File: config.mk
export PLATFORM = asap7
export DESIGN_NAME = agc_mdt_injector
export DESIGN_NICKNAME = d
export VERILOG_FILES = /design/src/rtl/agc_mon_pkg.sv /design/src/rtl/agc_mt_sync.sv /design/src/rtl/agc_mdt_injector.sv
export SDC_FILE = /design/constraint.sdc
export NUM_CORES = 1
export LEC_CHECK = 0
export ABC_AREA = 0
export BUFFER_PORTS_ARGS = -buffer_cell BUFx2_ASAP7_75t_R
export CAP_MARGIN = 15
export CORE_UTILIZATION = 55
export CORNER = TC
export CTS_CLUSTER_DIAMETER = 8
export DETAILED_ROUTE_END_ITERATION = 10
export PLACE_DENSITY = 0.75
export SLEW_MARGIN = 20
export SYNTH_ARGS = -nofsm -noshare
export SYNTH_HDL_FRONTEND = slang
export SYNTH_SLANG_ARGS = --single-unit
File: constraint.sdc
# times in ps, capacitances in fF
create_clock -name SIM_CLK -period 300 [get_ports SIM_CLK]
set_input_delay 30 -clock SIM_CLK [delete_from_list [all_inputs] [get_ports SIM_CLK]]
set_output_delay 30 -clock SIM_CLK [all_outputs]
set_load 1 [all_outputs]
File: src/rtl/agc_mon_pkg.sv
// agc_mon_pkg: shared types for the AGC monitor data injector
package agc_mon_pkg;
  typedef enum logic [1:0] {S_IDLE, S_ARM, S_WAIT, S_DRIVE} state_e;
  localparam logic [3:0] TP_COUNT = 4'd12;
  typedef logic [3:0] tp_idx_t;
  typedef struct packed {
    logic [15:0] data;
    tp_idx_t     tp_start;
    tp_idx_t     tp_end;
  } mdt_req_t;
  function automatic logic win_ok(input tp_idx_t s, input tp_idx_t e);
    return (s != 4'd0) && (s <= TP_COUNT) && (e <= TP_COUNT) && (e >= s);
  endfunction
endpackage

File: src/rtl/agc_mt_sync.sv
// agc_mt_sync: synchronizes MT/MGOJAM and reports the lowest rising timepulse
module agc_mt_sync
  import agc_mon_pkg::*;
#(
  parameter int SYNC_STAGES = 2
) (
  input  logic        clk,
  input  logic        rst,
  input  logic [11:0] mt_i,
  input  logic        mgojam_i,
  output logic        tp_ev,
  output tp_idx_t     tp_idx,
  output logic        mgojam_s_o
);
  logic [SYNC_STAGES-1:0][12:0] sync_q;
  logic [11:0] prev_q, rise;
  logic ev_q;
  tp_idx_t idx_q, idx_d;
  assign rise = sync_q[SYNC_STAGES-1][11:0] & ~prev_q;
  assign mgojam_s_o = sync_q[SYNC_STAGES-1][12];
  assign tp_ev = ev_q;
  assign tp_idx = idx_q;
  always_comb begin
    idx_d = '0;
    for (int i = 11; i >= 0; i--) if (rise[i]) idx_d = tp_idx_t'(i + 1);
  end
  always_ff @(posedge clk or posedge rst) begin
    if (rst) begin
      sync_q <= '0;
      prev_q <= '0;
      ev_q   <= 1'b0;
      idx_q  <= '0;
    end else begin
      sync_q <= {sync_q[SYNC_STAGES-2:0], {mgojam_i, mt_i}};
      prev_q <= sync_q[SYNC_STAGES-1][11:0];
      ev_q   <= |rise;
      idx_q  <= idx_d;
    end
  end
endmodule

File: src/rtl/agc_mdt_injector.sv
// agc_mdt_injector: queues host words and drives them on MDT inside a
// timepulse window of the AGC memory cycle, aborting on GOJAM.
module agc_mdt_injector
  import agc_mon_pkg::*;
#(
  parameter int FIFO_DEPTH  = 4,
  parameter int SYNC_STAGES = 2
) (
  input  logic        SIM_CLK,
  input  logic        SIM_RST,
  input  logic [11:0] MT,
  input  logic        MGOJAM,
  input  logic        req_valid,
  output logic        req_ready,
  input  logic [15:0] req_data,
  input  logic [3:0]  req_tp_start,
  input  logic [3:0]  req_tp_end,
  output logic [15:0] MDT,
  output logic        busy,
  output logic        done,
  output logic        aborted,
  output logic        req_err
);
  localparam int PW = $clog2(FIFO_DEPTH);
  mdt_req_t mem_q [FIFO_DEPTH];
  logic [PW:0] wp_q, rp_q;
  logic full, empty, ok, push, pop, tp_ev, mg_s, end_hit;
  tp_idx_t tp_idx;
  state_e state_q, state_d;
  mdt_req_t act_q, act_d;
  logic [15:0] mdt_q, mdt_d;
  logic done_q, done_d, ab_q, ab_d, err_q;

  agc_mt_sync #(.SYNC_STAGES(SYNC_STAGES)) u_sync (
    .clk       (SIM_CLK),
    .rst       (SIM_RST),
    .mt_i      (MT),
    .mgojam_i  (MGOJAM),
    .tp_ev     (tp_ev),
    .tp_idx    (tp_idx),
    .mgojam_s_o(mg_s)
  );

  assign full      = (wp_q ^ rp_q) == {1'b1, {PW{1'b0}}};
  assign empty     = wp_q == rp_q;
  assign ok        = win_ok(req_tp_start, req_tp_end);
  assign push      = req_valid && !full && ok;
  assign pop       = (state_q == S_IDLE) && !empty && !mg_s;
  assign req_ready = !full;
  assign MDT       = mdt_q;
  assign busy      = state_q != S_IDLE;
  assign done      = done_q;
  assign aborted   = ab_q;
  assign req_err   = err_q;

  always_ff @(posedge SIM_CLK) begin
    if (push) mem_q[wp_q[PW-1:0]] <= '{data: req_data, tp_start: req_tp_start, tp_end: req_tp_end};
  end

  always_comb begin
    state_d = state_q;
    act_d   = act_q;
    done_d  = 1'b0;
    ab_d    = 1'b0;
    end_hit = tp_ev && (tp_idx == (act_q.tp_end == TP_COUNT ? 4'd1 : act_q.tp_end + 4'd1));
    case (state_q)
      S_IDLE: if (pop) begin
        act_d   = mem_q[rp_q[PW-1:0]];
        state_d = S_ARM;
      end
      S_ARM: if (tp_ev && tp_idx == 4'd1) state_d = act_q.tp_start == 4'd1 ? S_DRIVE : S_WAIT;
      S_WAIT: if (tp_ev && tp_idx == act_q.tp_start) state_d = S_DRIVE;
              else if (tp_ev && tp_idx == 4'd1) ab_d = 1'b1;
      S_DRIVE: if (end_hit) done_d = 1'b1;
               else if (tp_ev && tp_idx == 4'd1) ab_d = 1'b1;
      default: state_d = S_IDLE;
    endcase
    // GOJAM outranks any timepulse seen in the same cycle
    if (state_q != S_IDLE && mg_s) begin
      done_d = 1'b0;
      ab_d   = 1'b1;
    end
    if (done_d || ab_d) state_d = S_IDLE;
    mdt_d = state_d == S_DRIVE ? act_q.data : '0;
  end

  always_ff @(posedge SIM_CLK or posedge SIM_RST) begin
    if (SIM_RST) begin
      wp_q    <= '0;
      rp_q    <= '0;
      state_q <= S_IDLE;
      act_q   <= '0;
      mdt_q   <= '0;
      done_q  <= 1'b0;
      ab_q    <= 1'b0;
      err_q   <= 1'b0;
    end else begin
      wp_q    <= wp_q + {{PW{1'b0}}, push};
      rp_q    <= rp_q + {{PW{1'b0}}, pop};
      state_q <= state_d;
      act_q   <= act_d;
      mdt_q   <= mdt_d;
      done_q  <= done_d;
      ab_q    <= ab_d;
      err_q   <= req_valid && !full && !ok;
    end
  end
endmodule

== Word level (Yosys, flattened, before mapping) ==
Memories as Yosys holds them, arrays and structs flattened. A register that Yosys moved wholly into a read port is not among the register bits.
Index checks and enable logic that the tools add are counted.
Cells by class
  reductions and logical operators: 22
  magnitude comparators: 3
  equality and inequality tests: 11
  add/subtract/negate cells: 3
  bitwise operators: 3
  mux-type cells: 30
Operator list (count)
  4-bit two-way mux: 13
  16-bit two-way mux: 1
  12-bit AND: 1
  1-bit logical AND: 12
  12-bit NOT: 1
  12-bit OR reduction: 1
  1-bit two-way mux: 10
  4-bit by 1-bit == test with 1-bit output (second input constant): 2
  4-bit == test: 2
  4-bit less-or-equal comparator (second input constant): 2
  2-bit two-way mux: 4
  3-bit by 1-bit adder with 3-bit output: 2
  2-bit == test (second input constant): 3
  2-bit case mux with 3 select lines: 1
  4-bit by 1-bit adder with 4-bit output (second input constant): 1
  4-bit == test (second input constant): 1
  4-bit >= comparator: 1
  1-bit logical NOT: 4
  4-bit nonzero test: 1
  3-bit == test: 1
  3-bit == test (second input constant): 1
  3-bit bitwise XOR: 1
  2-bit by 1-bit == test with 1-bit output (second input constant): 1
  2-bit logical NOT: 1
  other kinds (4): 4
Storage, ports and cells
  output and inout bits: 21
  bits of input ports: 40
  bits in writable memories: 96
  memories kept: 1
  logic and storage cells: 85
  register bits: 70
Memories
  mem_q: words 4, width 24, rd ports 1, clocked after Yosys merged registers in 1, write ports 1, line agc_mdt_injector.sv:25  | mdt_req_t mem_q [FIFO_DEPTH];

== Depth between registers and ports, before layout ==
Gate-level depths: netlist (run 1).
  depth in word-level cells: 14
  gate-level depth with buffers: 9
  gate-level depth less buffers: 6

== Modules after synthesis ==
From an unflattened synthesis (run 1), not the netlist that was laid out.
Unflattened totals
  cell total of the unflattened synthesis: 899
  area total of the unflattened synthesis: 124.674 um2
By module, submodules not included
  agc_mdt_injector: instances 1, area an instance 103.095 um2, seq. area each 47.327 um2, cells each 789
  agc_mt_sync: instances 1, area an instance 21.578 um2, seq. area each 16.300 um2, cells each 110

== Worst setup path after synthesis (run 1) ==
OpenSTA, ideal clock, no wires.
  path type: register to register
  start point: register wp_q[0]
  end point: register wp_q[2]
  buffers on the path: 1
  period minus slack after synthesis: 293.1 ps
  arrival time: 274.2 ps
  library setup time: 18.9 ps
  path slack: 6.9 ps
  data required time: 281.1 ps
  stages on the path, launching flop included: 7
  cell sequence: DFFASRHQNx1 > XNOR2x1 > AO31x2 > OR3x1 > AO211x2 > BUFx2 > XOR2x2
Between the ends
  word-level cells in the longest chain between the ends: 6
RTL lines
  from (decl): line agc_mdt_injector.sv:26  | logic [PW:0] wp_q, rp_q;
  from (signal assigned): line agc_mdt_injector.sv:98  | wp_q <= wp_q + {{PW{1'b0}}, push};
  3-bit bitwise XOR: line agc_mdt_injector.sv:44  | assign full = (wp_q ^ rp_q) == {1'b1, {PW{1'b0}}};
  3-bit == test: line agc_mdt_injector.sv:44
  1-bit logical NOT: line agc_mdt_injector.sv:47  | assign push = req_valid && !full && ok;
  1-bit logical AND (2 in series): line agc_mdt_injector.sv:47
  3-bit by 1-bit adder with 3-bit output *: line agc_mdt_injector.sv:98
Every way passes the cells marked *; elsewhere a longest branch is shown, timed or not.

== Final worst setup path (run 1) ==
  start point: register rp_q[1]
  end point: memory mem_q[1][17] (netlist name)
Between the ends
  word-level cells in the longest chain between the ends: 7
RTL lines
  from (decl): line agc_mdt_injector.sv:26
  from (signal assigned): line agc_mdt_injector.sv:99  | rp_q <= rp_q + {{PW{1'b0}}, pop};
  3-bit bitwise XOR: line agc_mdt_injector.sv:44
  3-bit == test: line agc_mdt_injector.sv:44
  1-bit logical NOT: line agc_mdt_injector.sv:47
  1-bit logical AND (2 in series): line agc_mdt_injector.sv:47
  1-bit two-way mux: line agc_mdt_injector.sv:57  | if (push) mem_q[wp_q[PW-1:0]] <= '{data: req_data, tp_start: req_tp_start, tp_end: req_tp_end};
  1-bit two-way mux (implied by the code): line agc_mdt_injector.sv:57
  to (decl): line agc_mdt_injector.sv:25
Every way passes these cells.

==> summary.md, run 1 <==
| Metric | Value |
|---|---|
| Status | finished clean |
| Crit path arrival time | 365 ps |
| Static Leak | 0.1125 uW |
| Synth Cell Area | 122.3 sq um |
| RSZ-0062 raised after global routing | true |
| Worst skew pair latency | 85 ps |
| Commonest non-fill, non-tap cells in the layout | 173 x BUFx2, 136 x INVx1, 97 x OA21x2 |
| Pwr Density | 22850 mW/mm^2 |
| Clk pwr share | 0.173 |
| Initial core utilization | 0.5649 |
| DR vias | 8019 |
| Crit Path Class | flip-flop to flip-flop |
| Sequential fraction of design power | 0.414 |
| Vias in the first global route | 7364 |
| Clock sinks | 190 |
| Worst Setup End Kind | flip-flop |
| FMAX | 3402 MHz |
| Post-synthesis cell count | 856 |
| M4 WL | 173 um |
| First drt pass iteration count | 4 |
| Final Slew Violations | 0 |
| Depth of the CTS H-tree | 4 |
| Final Hold Viols | 0 |
| ANT nets after route | 0 |
| Commonest non-fill, non-tap cell in the layout | BUFx2 |
| Share of layout cells above drive strength 1 | 0.3940 |
| Crit-path cells | XNOR2x2 > AO31x2 > OR3x1 > AO211x2 > BUFx6f > NAND2x1 > OA21x2 |
| IR drop worst, VDD | 7.961 mV |
| Largest net degree at the start of global routing | 76 |
| Total track usage | 0.09095 |
| Max-Cap Viols | 0 |
| Sw Share | 0.3301 |
| Post-synth cell types | 37 |
| Placer Congestion | 0.5510 |
| Placed insts | 1097 |
| Slowest cell on crit path | DFFASRHQNx1 |
| Non-filler cells in the finished layout | 1250 |
| Die Wd | 16.91 um |
| CTS Buf Count | 17 |
| I/O pin count | 61 |
| Setup slack after layout | 6.093 ps |
| Worst setup SP type | flip-flop |
| HPWL after detailed placement | 1308 um |
| Grt ovf | 0 |
| IO buf count | 60 |
| Worst-Margin Slew | 136.5 ps |
| Longest Clk Path Bufs | 2 |
| CTS clk-pin slew, worst paths | 18 ps |
| WP buf/inv | 1 |
| Crit path largest cell delay | 66 ps |
| Worst Path Max Fanout | 20 |
| Sequential fraction of the synthesis area | 0.5202 |
| Final worst path period need | 293.9 ps |
| First-pass GRT wire length | 3410 um |
| DR WL M3 | 1051 um |
| Row count | 54 |
| Synth top area cells | DFFASRHQNx1 29%, DFFHQNx1 23%, OA21x2 8.1% |
| WHS | 1.391 ps |
| Slew HR | 0.5734 |
| Avg WL per Cell | 1.705 um |
| Worst slack at placement | 6.189 ps |
| Area grow syn2layout | 20.68% |
| CTS tree | built |
| Die Area | 286.0 sq um |
| Top Family by Delay on Critical Path | compound AO/OA/AOI/OAI gates |
| Synth Warn # | 1 |
| Hold Path Class | input pin to async pin |
| Total Routed Length | 2131 um |
| Pint | 2260 uW |
| Layout Nets | 1169 |
| CTS Root Cell | BUFx4 |
| Diodes inserted | 0 |
| Period utilization | 0.9797 |
| Cell taking the most area after synthesis | DFFASRHQNx1 |
| Req. time, crit path | 371 ps |
| Vias per cell | 6.415 |
| Die Span Y | 16.91 um |
| Syn Area/Cell | 0.1429 sq um |
| Top-area cell type share of the netlist area | 0.2913 |
| Drc violations | 0 |
| Initial drt markers | 160 |
| CORE AREA | 216.5 sq um |
| Final setup violating endpoints | 0 |
| Comb pwr share | 0.414 |
| Fillers | 1160 |
| M2 WL | 847 um |
| Synthesized flop and latch total | 190 |
| Max Clock Skew | 6.440 ps |
| Switching pwr | 1114 uW |
-- cell type report --
| class | instances | area [sq um] | area share |
|---|---|---|---|
| clock inverters | 11 | 1.225 | 0.008297 |
| clock buffers | 21 | 4.112 | 0.02785 |
| inverters | 140 | 6.197 | 0.04198 |
| repair buffers | 206 | 16.71 | 0.1132 |
| tie cells | 94 | 4.112 | 0.02785 |
| multi-input cells | 480 | 48.48 | 0.3284 |
| well taps | 108 | 3.149 | 0.02134 |
| flip-flops and latches | 190 | 63.63 | 0.4311 |
-- final timing paths --
path	start	end	slack, ps	cells after the start
max in group asynchronous	SIM_RST	act_q[10]	200	5
hold reg to reg	u_sync.sync_q[0]	u_sync.sync_q[13]	42	1
min in group SIM_CLK	req_data[12]	mem_q[0][20]	5	4
hold / removal	SIM_RST	u_sync.sync_q[13]	1	4
setup / recovery	rp_q[1]	mem_q[1][17]	6	7
setup reg to reg	rp_q[1]	mem_q[1][17]	6	7
-- through the flow --
stage | power, uW | util | TNS [ps] | area [sq um]
floorplan | 2590 | - | 0 | 126.4
global placement | 2732 | 0.6135 | 0 | 132.8
detailed placement | 2746 | 0.6135 | 0 | 132.8
CTS | 3341 | 0.6738 | 0 | 145.9
global route | 3492 | 0.6818 | -4.086 | 147.6
finish | 3373 | 0.6818 | 0 | 147.6
-- cell usage after synthesis --
cell type and instances:
INVx1 138, OR3x2 1, AO21x1 62, AO22x1 4
AO31x2 1, OA21x2 97, NAND2x1 97, DFFASRHQNx1 94
BUFx2 28, AO22x2 1, OA211x2 54, NOR2x1 33
BUFx12f 1, AOI22x1 1, OAI21x1 5, AND3x1 21
XOR2x2 3, OR3x1 12, XNOR2x2 8, BUFx6f 5
TIEHIx1 1, AOI211x1 1, BUFx3 8, AO211x2 4
DFFHQNx1 96, XOR2x1 1, BUFx4f 6, OR2x2 3
AND2x2 31, OR5x1 2, AND5x1 1, AOI21x1 26
INVx2 2, AND4x1 1, XNOR2x1 2, OR4x1 4
OA222x2 1
-- timing repair --
action | 4_1_cts | 5_1_grt
endpoints found under the hold margin | 150 | 10
hold buffers | 106 | 7
setup buffers | 0 | 3
gates resized for setup | 0 | 14
endpoints found under the setup margin | 0 | 29
-- registers in the layout, indices dropped and copies added (netlist names), 3 cells and up --
register,flops
wp_q,3
act_q,24
MDT,16
u_sync.prev_q,12
mem_q,96
rp_q,3
u_sync.tp_idx,4
u_sync.sync_q,25
-- power by group through the flow --
stage	sequential (uW)	combinational, uW	clock [uW]
after global placement	1410	1320	0
final	1400	1400	582
after CTS	1400	1360	588
after global routing	1410	1470	612
after floorplan	1400	1190	0
after detailed placement	1420	1330	0
-- tightest hold or removal path, delay by kind of cell --
| kind | cells | cell delay (ps) |
|---|---|---|
| buf+inv | 4 | 91 |
-- cells by family (layout without fill, tap and decap cells) --
family,Yosys count,after routing,synth area share
AOI/OAI and AO/OA,257,259,0.2254
xor gates and xnor gates,14,14,0.01871
buffers and inverters,188,378,0.08654
DFF,190,190,0.5202
other,1,94,0.0003576
and+or+nand+nor,206,207,0.1488
-- metal layers --
| metal | up-vias | track usage | share of wire |
|---|---|---|---|
| M7 | - | 0 | 0 |
| M6 | 0 | 0 | 0 |
| M5 | 0 | 0.02272 | 0.027 |
| M4 | 65 | 0.02387 | 0.081 |
| M3 | 384 | 0.1808 | 0.49 |
| M2 | 4346 | 0.2186 | 0.40 |
| M1 | 3224 | - | - |
No activity file was read; power rests on OpenSTA's default activity.
==> inputs of run 2 (changes only) <==
- PLACE_DENSITY: 0.75 -> 0.84
==> run 2 against run 1 <==
  * Wire length increased by 2.8%
  * Non-clock buffer count rose by 2
  * Highest routed layer unchanged
  * Hold slack gained 1.7 ps
==> summary.md, run 2 (same netlist as run 1, synthesis figures left out) <==
| Metric | Value |
|---|---|
| Status | finished clean (unchanged) |
| Critical R2R Launch | u_sync.tp_idx[2] (was rp_q[1]) |
| Hold Path Class | input pin to async pin (unchanged) |
| Worst Path Max Fanout | 9 (was 20) |
| Max Clock Skew | 6.761 ps (was 6.440 ps) |
| Row count | 54 (unchanged) |
| Worst setup SP type | flip-flop (unchanged) |
| Initial core utilization | 0.5649 (unchanged) |
| Slowest cell on crit path | DFFASRHQNx1 (unchanged) |
| Vias in the first global route | 7688 (was 7364) |
| Worst skew pair latency | 87 ps (was 85 ps) |
| Slew HR | 0.5826 (was 0.5734) |
| Req. time, crit path | 365 ps (was 371 ps) |
| Diodes inserted | 0 (unchanged) |
| Layout Nets | 1171 (was 1169) |
| Max-Cap Viols | 0 (unchanged) |
| IO buf count | 60 (unchanged) |
| Worst Setup End Kind | flip-flop (unchanged) |
| Drc violations | 0 (unchanged) |
| Max reg flops | 96 (unchanged) |
| Finished Cell Area | 148.7 sq um (was 147.6 sq um) |
| Grt ovf | 0 (unchanged) |
| Placer Congestion | 0.5510 (unchanged) |
| Final setup violating endpoints | 0 (unchanged) |
| Depth of the CTS H-tree | 4 (unchanged) |
| Total track usage | 0.09550 (was 0.09095) |
| Crit-path cells | XNOR2x2 > AND5x1 > OR2x2 > AO21x1 > AO22x2 > OA21x2 (was XNOR2x2 > AO31x2 > OR3x1 > AO211x2 > BUFx6f > NAND2x1 > OA21x2) |
| FMAX | 3359 MHz (was 3402 MHz) |
| Crit path largest cell delay | 75 ps (was 66 ps) |
| Final worst path period need | 297.7 ps (was 293.9 ps) |
| CORE AREA | 216.5 sq um (unchanged) |
| Worst-Margin Slew | 133.6 ps (was 136.5 ps) |
| Share of layout cells above drive strength 1 | 0.3960 (was 0.3940) |
| Die Wd | 16.91 um (unchanged) |
| Total power | 3401 uW (was 3373 uW) |
| Fillers | 1005 (was 1160) |
| First-pass GRT wire length | 3560 um (was 3410 um) |
| RSZ-0062 raised after global routing | true (unchanged) |
| HPWL after detailed placement | 1352 um (was 1308 um) |
| Total Routed Length | 2190 um (was 2131 um) |
| R2R Setup Slk | 2 ps (was 6 ps) |
| Clock sinks | 190 (unchanged) |
| Worst r2r dst | MDT[3] (was mem_q[1][17]) |
| ANT nets after route | 0 (unchanged) |
| IR drop worst, VDD | 9.799 mV (was 7.961 mV) |
| Static Leak | 0.1135 uW (was 0.1125 uW) |
| DR vias | 8169 (was 8019) |
| CTS Buf Count | 17 (unchanged) |
| Vias per cell | 6.525 (was 6.415) |
| Die Area | 286.0 sq um (unchanged) |
| Period utilization | 0.9924 (was 0.9797) |
| CTS tree | built (unchanged) |
| Commonest non-fill, non-tap cell in the layout | BUFx2 (unchanged) |
| Pwr Density | 22870 mW/mm^2 (was 22850 mW/mm^2) |
| Initial drt markers | 184 (was 160) |
| Commonest non-fill, non-tap cells in the layout | 174 x BUFx2, 136 x INVx1, 97 x OA21x2 (was 173 x BUFx2, 136 x INVx1, 97 x OA21x2) |
| Avg WL per Cell | 1.749 um (was 1.705 um) |
| Worst Setup SP | u_sync.tp_idx[2] (was rp_q[1]) |
| Largest net degree at the start of global routing | 76 (unchanged) |
| Final Slew Violations | 0 (unchanged) |
| CP endpoint | MDT[3] (was mem_q[1][17]) |
| Area grow syn2layout | 21.58% (was 20.68%) |
| Cell Area, Placed | 132.8 sq um (about the same) |
| Die Span Y | 16.91 um (unchanged) |
| Crit Path Class | flip-flop to flip-flop (unchanged) |
| CTS Root Cell | BUFx4 (unchanged) |
| Crit path arrival time | 363 ps (was 365 ps) |
| First drt pass iteration count | 4 (unchanged) |
| Final Hold Viols | 0 (unchanged) |
| CTS clk-pin slew, worst paths | 18 ps (about the same) |
| Longest Clk Path Bufs | 2 (unchanged) |
| Worst r2r path cells | 6 (was 7) |
| I/O pin count | 61 (unchanged) |
==> run 2: timing repair <==
item                                    in CTS  in global routing
pin swaps                                    0                  4
gates resized for setup                      2                 16
cloned                                       2                  2
hold endpoints to repair                   131                  0
endpoints found under the setup margin      19                 64
hold buffers                               115                  0
setup buffers                                1                  2
==> run 2: metal layers <==
layer  vias up  wire [um]  GRT usage
M1        3229          -          -
M2        4424        783     0.2175
M3         451       1132     0.1977
M4          65        209    0.02525
M5           0         63    0.02615
M6           0          0          0
M7           -          0          0
==> run 2: worst min-delay path by stage <==
| stage | from | endpoint | slack, ps | cells past startpoint |
|---|---|---|---|---|
| final | SIM_RST | rp_q[2] | 3 | 5 |
| after global routing | SIM_RST | act_q[9] | 0.7 | 5 |
| after CTS | req_data[7] | mem_q[0][15] | 0.6 | 4 |
| after detailed placement | MT[5] | u_sync.sync_q[5] | 36 | 1 |
| after global placement | MT[4] | u_sync.sync_q[4] | 35 | 1 |
| after floorplan | MT[0] | u_sync.sync_q[0] | 20 | 0 |
==> run 2: per-stage QoR <==
| step | hold WS, ps | setup WS [ps] | TNS, ps | utilization | instances |
|---|---|---|---|---|---|
| 2_1_floorplan | 19.62 | 6.920 | 0 | - | 949 |
| 3_5_place_dp | 35.50 | 1.607 | 0 | 0.6133 | 1098 |
| 5_1_grt | 0.6885 | -6.798 | -81.07 | 0.6868 | 1252 |
| 6_report | 3.109 | 2.272 | 0 | 0.6868 | 1252 |
| 4_1_cts | 0.6137 | -0.9036 | -1.472 | 0.6815 | 1248 |
| 3_3_place_gp | 35.38 | 7.419 | 0 | 0.6133 | 1098 |
==> run 2: cell type report <==
class	count	area, sq um	share of cell area
multi-input cells	480	48.54	0.3264
clock inverters	13	2.231	0.01500
tie cells	94	4.112	0.02765
well taps	108	3.149	0.02118
repair buffers	208	17.10	0.1150
clock buffers	19	3.747	0.02520
flip-flops and latches	190	63.63	0.4279
inverters	140	6.197	0.04167
==> run 2: worst max-delay path: cells and delay by family, from the launching register on <==
family                    cells  cell delay [ps]
xor gates and xnor gates      1               36
and+or+nand+nor               2               75
AOI/OAI and AO/OA             3               90
DFF                           1               75
==> run 2: where the power goes <==
group / internal (uW) / total [uW] / switching (uW)
Combinational: 775 / 1420 / 643
Clock: 287 / 589 / 302
Sequential: 1190 / 1390 / 202
Total: 2250 / 3400 / 1150
